$ cat config.mk
export PLATFORM = asap7
export DESIGN_NAME = muldiv_unit
export DESIGN_NICKNAME = d
export VERILOG_FILES = /design/src/rtl/muldiv_unit.sv
export SDC_FILE = /design/constraint.sdc
export NUM_CORES = 1
export LEC_CHECK = 0
export BUFFER_PORTS_ARGS = -buffer_cell BUFx2_ASAP7_75t_R
export CELL_PAD_IN_SITES_DETAIL_PLACEMENT = 1
export CELL_PAD_IN_SITES_GLOBAL_PLACEMENT = 1
export CORE_UTILIZATION = 40
export CORNER = BC
export CTS_CLUSTER_DIAMETER = 5
export DETAILED_ROUTE_END_ITERATION = 8
export GPL_ROUTABILITY_DRIVEN = 0
export GPL_TIMING_DRIVEN = 0
export PLACE_DENSITY_LB_ADDON = 0.05
export SLEW_MARGIN = 10
export SYNTH_ARGS = -nofsm -noshare
export SYNTH_HDL_FRONTEND = slang
export SYNTH_SLANG_ARGS = --single-unit
$ cat constraint.sdc
# times in ps, capacitances in fF
create_clock -name clk -period 1000 [get_ports clk]
set_clock_uncertainty 15 [all_clocks]
set_input_delay 300 -clock clk [delete_from_list [all_inputs] [get_ports clk]]
set_output_delay 300 -clock clk [all_outputs]
set_load 1 [all_outputs]
$ cat src/rtl/muldiv_unit.sv
// muldiv_unit: iterative RV32M multiply/divide unit for the execute stage.
// Multiplies by radix-2 shift-add (LSB first) and divides by radix-2
// restoring shift-subtract (MSB first), one bit per clock. Sign handling
// works on operand magnitudes with a final two's-complement correction.
//
// Ports:
//   clk     rising-edge clock
//   rst     asynchronous active-high reset
//   start   execute-stage instruction valid this cycle
//   ALUOp   decoded ALU class; only 3'b011 (M-extension) is acted on
//   funct3  M-op select (MUL/MULH/MULHSU/MULHU/DIV/DIVU/REM/REMU)
//   SrcA    rs1 operand
//   SrcB    rs2 operand
//   flush   execute-stage flush; abandons an operation that has not reached FIX
//   busy    operation in progress (PREP, CALC, FIX)
//   stall   combinational hold request for IF/ID/EX
//   done    one-cycle pulse, Result valid
//   Result  registered result, held until the next done
module muldiv_unit #(
    parameter int XLEN = 32
) (
    input  logic            clk,
    input  logic            rst,
    input  logic            start,
    input  logic [2:0]      ALUOp,
    input  logic [2:0]      funct3,
    input  logic [XLEN-1:0] SrcA,
    input  logic [XLEN-1:0] SrcB,
    input  logic            flush,
    output logic            busy,
    output logic            stall,
    output logic            done,
    output logic [XLEN-1:0] Result
);

    localparam logic [2:0]      ALUOP_MULDIV = 3'b011;
    localparam logic [XLEN-1:0] INT_MIN      = {1'b1, {(XLEN-1){1'b0}}};
    localparam logic [5:0]      LAST_STEP    = 6'(XLEN - 1);

    typedef enum logic [1:0] {IDLE, PREP, CALC, FIX} state_t;

    state_t            state, state_n;
    logic [2:0]        f3_q;
    logic [XLEN-1:0]   a_q;
    logic [XLEN-1:0]   b_q;        // raw rs2, then multiplicand or divisor magnitude
    logic [2*XLEN-1:0] acc;        // {high/remainder, low/quotient}
    logic [5:0]        cnt;
    logic              neg_q;      // negate product or quotient
    logic              neg_rem_q;  // negate remainder (dividend sign)
    logic              special_q;  // acc[XLEN-1:0] already holds the final result

    function automatic logic [XLEN-1:0] magnitude(input logic signed [XLEN-1:0] v,
                                                  input logic is_signed);
        return (is_signed && v < 0) ? -v : v;
    endfunction

    function automatic logic [XLEN-1:0] cond_neg(input logic [XLEN-1:0] v, input logic neg);
        return neg ? -v : v;
    endfunction

    function automatic logic [2*XLEN-1:0] cond_neg_wide(input logic [2*XLEN-1:0] v,
                                                        input logic neg);
        return neg ? -v : v;
    endfunction

    // Operand decode, evaluated in PREP from the latched operands.
    logic            is_div, a_signed, b_signed, a_neg, b_neg;
    logic            div_by_zero, div_ovf, special;
    logic [XLEN-1:0] mag_a, mag_b, preset;

    assign is_div      = f3_q[2];
    assign a_signed    = (f3_q == 3'b001) || (f3_q == 3'b010) ||
                         (f3_q == 3'b100) || (f3_q == 3'b110);
    assign b_signed    = (f3_q == 3'b001) || (f3_q == 3'b100) || (f3_q == 3'b110);
    assign a_neg       = a_signed & a_q[XLEN-1];
    assign b_neg       = b_signed & b_q[XLEN-1];
    assign mag_a       = magnitude(a_q, a_signed);
    assign mag_b       = magnitude(b_q, b_signed);
    assign div_by_zero = is_div && (b_q == '0);
    assign div_ovf     = is_div && !f3_q[0] && (a_q == INT_MIN) && (b_q == '1);
    assign special     = div_by_zero | div_ovf;
    // f3_q[1] distinguishes REM/REMU from DIV/DIVU.
    assign preset      = div_by_zero ? (f3_q[1] ? a_q : '1)
                                     : (f3_q[1] ? '0  : INT_MIN);

    // Multiply step: add multiplicand into the high half when the current
    // multiplier bit (acc[0]) is set, then shift the whole accumulator right.
    logic [XLEN:0]     mul_sum;
    logic [2*XLEN-1:0] mul_next;

    assign mul_sum  = {1'b0, acc[2*XLEN-1:XLEN]} + (acc[0] ? {1'b0, b_q} : '0);
    assign mul_next = {mul_sum, acc[XLEN-1:1]};

    // Divide step: shift the next dividend bit into the partial remainder and
    // subtract the divisor if it fits. rem_sh needs one extra bit because the
    // shifted remainder can reach 2*divisor-1.
    logic [XLEN:0]     rem_sh;
    logic              fits;
    logic [XLEN-1:0]   rem_sub;
    logic [2*XLEN-1:0] div_next;

    assign rem_sh   = acc[2*XLEN-1:XLEN-1];
    assign fits     = rem_sh >= {1'b0, b_q};
    assign rem_sub  = rem_sh[XLEN-1:0] - b_q;
    assign div_next = fits ? {rem_sub,           acc[XLEN-2:0], 1'b1}
                           : {rem_sh[XLEN-1:0],  acc[XLEN-2:0], 1'b0};

    // Output selection with sign correction, used in FIX.
    logic [2*XLEN-1:0] prod;
    logic [XLEN-1:0]   quot, rem, result_sel;

    assign prod = cond_neg_wide(acc, neg_q);
    assign quot = cond_neg(acc[XLEN-1:0], neg_q);
    assign rem  = cond_neg(acc[2*XLEN-1:XLEN], neg_rem_q);

    always_comb begin
        result_sel = '0;
        case (f3_q)
            3'b000:                 result_sel = prod[XLEN-1:0];
            3'b001, 3'b010, 3'b011: result_sel = prod[2*XLEN-1:XLEN];
            3'b100, 3'b101:         result_sel = quot;
            default:                result_sel = rem;
        endcase
    end

    logic accept;
    assign accept = start && (ALUOp == ALUOP_MULDIV) && (state == IDLE) && !flush;

    assign busy  = (state != IDLE);
    assign stall = ~rst & ((start & (ALUOp == ALUOP_MULDIV) & (state == IDLE)) |
                           (busy & ~done));

    always_ff @(posedge clk or posedge rst) begin
        if (rst) state <= IDLE;
        else     state <= state_n;
    end

    // FIX always completes: the instruction is already committed, so flush
    // cannot cancel it there.
    always_comb begin
        state_n = state;
        case (state)
            IDLE: if (accept) state_n = PREP;
            PREP: begin
                if (flush)        state_n = IDLE;
                else if (special) state_n = FIX;
                else              state_n = CALC;
            end
            CALC: begin
                if (flush)                  state_n = IDLE;
                else if (cnt == LAST_STEP)  state_n = FIX;
            end
            default: state_n = IDLE;
        endcase
    end

    always_ff @(posedge clk or posedge rst) begin
        if (rst) begin
            f3_q      <= '0;
            a_q       <= '0;
            b_q       <= '0;
            acc       <= '0;
            cnt       <= '0;
            neg_q     <= 1'b0;
            neg_rem_q <= 1'b0;
            special_q <= 1'b0;
            done      <= 1'b0;
            Result    <= '0;
        end else begin
            done <= (state == FIX);
            case (state)
                IDLE: begin
                    if (accept) begin
                        f3_q <= funct3;
                        a_q  <= SrcA;
                        b_q  <= SrcB;
                    end
                end
                PREP: begin
                    neg_q     <= a_neg ^ b_neg;
                    neg_rem_q <= a_neg;
                    special_q <= special;
                    cnt       <= '0;
                    if (special) begin
                        acc <= {{XLEN{1'b0}}, preset};
                    end else if (is_div) begin
                        // dividend shifts out of the low half MSB first
                        acc <= {{XLEN{1'b0}}, mag_a};
                        b_q <= mag_b;
                    end else begin
                        // multiplier sits in the low half and is consumed LSB first
                        acc <= {{XLEN{1'b0}}, mag_b};
                        b_q <= mag_a;
                    end
                end
                CALC: begin
                    cnt <= cnt + 6'd1;
                    acc <= is_div ? div_next : mul_next;
                end
                default: begin
                    Result <= special_q ? acc[XLEN-1:0] : result_sel;
                end
            endcase
        end
    end

endmodule
[Word level (Yosys, flattened, before mapping)]
Cells that the tools add are included.
Word-level totals
  input port bits: 74
  output and inout bits: 35
  register bits after elaboration: 175
  logic and storage cells: 104
Operators by class
  add/subtract/negate cells: 8
  magnitude comparators: 3
  reductions and logical operators: 28
  equal/unequal tests: 16
  bitwise logic cells: 11
  muxes and demuxes: 27
Operators with widths (number)
  32-bit two-way mux: 14
  64-bit two-way mux: 3
  32-bit negator: 4
  64-bit case mux with 2 select lines: 1
  32-bit case mux with 3 select lines: 1
  32-bit equality test (second input constant): 2
  32-bit by 1-bit < comparator with 1-bit output (second input constant): 2
  64-bit negator: 1
  32-bit case mux with 2 select lines: 1
  32-bit by 32-bit adder with 33-bit output: 1
  33-bit by 32-bit >= comparator with 1-bit output: 1
  32-bit zero test: 1
  32-bit subtractor: 1
  6-bit case mux with 2 select lines: 1
  3-bit by 2-bit equality test with 1-bit output (second input constant): 3
  3-bit equality test (second input constant): 3
  1-bit logical AND: 9
  2-bit two-way mux: 4
  6-bit by 1-bit adder with 6-bit output (second input constant): 1
  1-bit AND: 6
  6-bit by 5-bit equality test with 1-bit output (second input constant): 1
  2-bit case mux with 3 select lines: 1
  2-bit nonzero test: 3
  3-bit OR reduction: 2
  16 further kinds: 26

[Logic depth before layout (Yosys ltp)]
  depth after elaboration: 9
  depth in mapped cells: 18
  mapped depth without buffers: 12

[Worst setup path before layout]
No wires, ideal clock.
  path type: input to output
  from: in rst
  to: out stall
  path slack: -36.3 ps
  buffers on the path: 0
  stages on the path: 2
  data required time: 685.0 ps
  arrival: 721.3 ps
  cell sequence: INVx1 -> AND2x2
On the way
  longest elaborated chain between the ends: 2
RTL lines
  start: declaration: RTL line 23  | input logic rst,
  1-bit inverter: RTL line 130  | assign stall = ~rst & ((start & (ALUOp == ALUOP_MULDIV) & (state == IDLE)) |
  1-bit AND: RTL line 130
  end: declaration: RTL line 31  | output logic stall,
Every way passes these cells.

[Worst setup path after layout]
Same ends and word-level chain as after synthesis.

==> results by group <==
Placement
  • Post-Place Setup Slack: 260 ps
  • Post-detail-place hpwl: 10.3 mm
  • IO buf count: 108
  • Area after DPL: 331 um2

Die
  • Starting Density: 40.3%
  • Vert. Die Dim: 29.7 um
  • Core Region: 761 um2
  • Number of placement rows: 102
  • Width of the die: 29.7 um
  • Ports: 109
  • Die area: 883 um2

Hold path
  • Worst hold-check path type: reg -> reg
  • Hold endpoint: Result[1]
  • Hold path depth: 1
  • Hold Startpoint: Result[1]

Setup path
  • Reg2reg end: acc[59]
  • Worst EP required: 685 ps
  • Slowest CP cell: AND2x2
  • RR Startpoint: acc[0]
  • CP Max Fanout: 66
  • CP endpoint kind: output port
  • Cell count of the worst reg-to-reg path: 18
  • CP max stage delay: 27 ps
  • Worst reg2reg setup slack: 404 ps
  • Crit Path Class: in -> out
  • CP Launch Type: primary input
  • Critical Path, Cell by Cell: BUFx2 -> INVx4 -> BUFx16f -> BUFx16f -> AND2x2 -> BUFx2
  • Critical path's top delay family: buffers and inverters
  • Arrival time at the worst endpoint: 430 ps
  • Worst Path Buf+Inv: 5

CTS
  • Total CTS buffers: 17
  • Number of H-tree levels: 4
  • Clock transition at path regs: 25 ps
  • # clock sinks: 175
  • Post CTS Setup Buffer Count: 0
  • Worst skew pair latency: 72 ps
  • Hold-fix buffers, CTS: 0
  • CTS tree: done
  • PostCTS Resize Cnt: 0
  • CTS max path bufs: 2
  • Root buf cell: BUFx8

Timing
  • Crit share post-route: 74.5%
  • Fmax: 1340 MHz
  • Final hold violation count: 0
  • Worst relative slew slack: 50.3%
  • RSZ-0062 raised after global routing: no
  • Fin crit period: 745 ps
  • Final TNS setup: 0 ps
  • Slew @ Worst Pin: 159 ps
  • Post-route setup slack: 255 ps
  • Slew Limit Fails: 0
  • Finish-stage setup viols: 0

Pwr
  • Leak Pwr: 219 nW
  • Peak supply drop: 2.66 mV
  • Power, Total: 3.06 mW
  • Pwr Density: 8980 nW/um2

Drt
  • Drt pass-1 iters: 6
  • Vias: 28600
  • M4 WL: 1.54 mm
  • Top sig layer: M6
  • First DRT Iteration DRCs: 795
  • Routed M3 length: 6.08 mm
  • WL final: 12.8 mm
  • M2 Routed Length: 4.79 mm
  • Post-route DRC: 0
  • Wire per inst: 4.10 um
  • DRT antenna net count: 0
  • Vias per inst: 9.18

Yosys
  • Synth area leaders: DFFASRHQNx1 (22%), XNOR2x2 (14%), AO21x1 (9.1%)
  • Synth top cells by count: AO21x1 (318), XNOR2x2 (259), BUFx2 (229), DFFASRHQNx1 (175), NAND2x1 (169)
  • YS warnings: 1
  • Top-count cell post-synth: AO21x1
  • Area leader, netlist: DFFASRHQNx1
  • Post-synthesis sequential area ratio: 21.6%
  • Cell count after synthesis: 2539
  • Number of synthesized register bits: 175
  • Yosys top cell area share: 21.6%
  • Netlist cell types: 49
  • Post-synthesis async set-or-reset flop share: 100%
  • Avg Inst Size Synth: 0.121 um2
  • Top FF cell, synth: DFFASRHQNx1
  • Synth Cell Area: 307 um2

Final layout
  • Antenna diodes: 0
  • Final nets: 2919
  • Fin area: 341 um2
  • Area growth syn-to-layout: 10.9%
  • Layout cell share with drive strength beyond 1: 42.5%

Global routing
  • Tot GR Track Use: 16.7%
  • Number of global-route vias before repair: 24200
  • First-pass GRT wire length: 17.3 mm
  • Overflow after GRT: 0
  • Largest net degree at the start of global routing: 67

Job
  • Max-cap viol count: 0

Status
  • Outcome: finished, final reports clean
-- registers in the layout, summed over array words and instances, names as in the netlist --
register   flops
done           1
b_q           32
cnt            6
Result        32
acc           64
a_q           32
neg_rem_q      1
special_q      1
state          2
neg_q          1
f3_q           3
-- layer usage --
metal,vias to the layer above,global-route usage (%)
M1,9424,-
M2,16600,39.5
M3,2364,33.5
M4,199,5.24
M5,6,3.30
M6,0,0
M7,-,0
-- placed cells by master, fill, tap and decap left out, drive strengths merged, types with 19 or more instances in the layout --
cell type / synthesis / layout
NAND2: 170 / 170
AO221: 54 / 54
BUF: 243 / 372
AND5: 20 / 20
INV: 166 / 169
OA211: 123 / 123
OA21: 120 / 120
TIEHI: 1 / 175
AOI21: 39 / 39
MAJ: 33 / 33
OR5: 19 / 19
OR2: 64 / 64
NOR2: 113 / 113
AND2: 142 / 142
OR4: 33 / 33
DFFASRHQN: 175 / 175
AO32: 30 / 30
AO21: 319 / 319
XOR2: 30 / 30
AND4: 65 / 65
XNOR2: 259 / 259
OAI21: 48 / 48
OR3: 85 / 85
AND3: 100 / 100
-- through the flow --
step / hold slack (ps) / cells / util, %
floorplan: 22.3 / 2713 / -
global placement: 24.1 / 3077 / 43.4
detailed placement: 24.3 / 3080 / 43.5
CTS: 24.5 / 3112 / 44.7
global route: 25.3 / 3112 / 44.7
finish: 24.3 / 3112 / 44.7
-- worst max path at each step --
stage,start,end,slack [ps],cells after the start
floorplan,rst,stall,159,2
global placement,rst,stall,56,4
detailed placement,rst,stall,260,6
CTS,rst,stall,260,6
global route,rst,stall,249,6
finish,rst,stall,255,6
-- worst reg2reg max path, stage by stage, from the launching register on --
cell,delay (ps)
DFFASRHQNx1,38
BUFx2,25
BUFx2,34
BUFx2,35
BUFx2,37
BUFx2,38
BUFx2,40
OR3x1,40
FAx1,36
INVx1,18
OA21x2,21
OA33x2,27
AO21x1,20
AO21x1,27
OA21x2,26
OA211x2,32
OA31x2,25
XNOR2x2,22
AO221x1,22
-- final cells by class --
type | instances | area [um2]
Buffer | 243 | 18.2
Clock buffer | 18 | 5.48
Sequential cell | 175 | 66.3
Fill cell | 5182 | 421
Tap cell | 256 | 7.46
Inverter | 166 | 7.32
Tie cell | 175 | 7.65
Timing Repair Buffer | 111 | 8.84
Multi-Input combinational cell | 1954 | 215
Clock inverter | 14 | 4.07
-- where the power goes --
part	switching (mW)	internal, mW
Sequential	0.0821	0.325
Combinational	1.19	1.13
Clock	0.153	0.175
-- logic make-up after synthesis --
kind of cell	Yosys count	synth area share, %
flip-flops	175	21.6
XOR/XNOR	289	15.1
AND/OR/NAND/NOR	816	24.5
AO/OA/AOI/OAI	814	29.0
buffers and inverters	409	8.29
adder cells (fa/ha/maj)	35	1.54
other	1	0.0142
(Power assumes the default switching activity.)
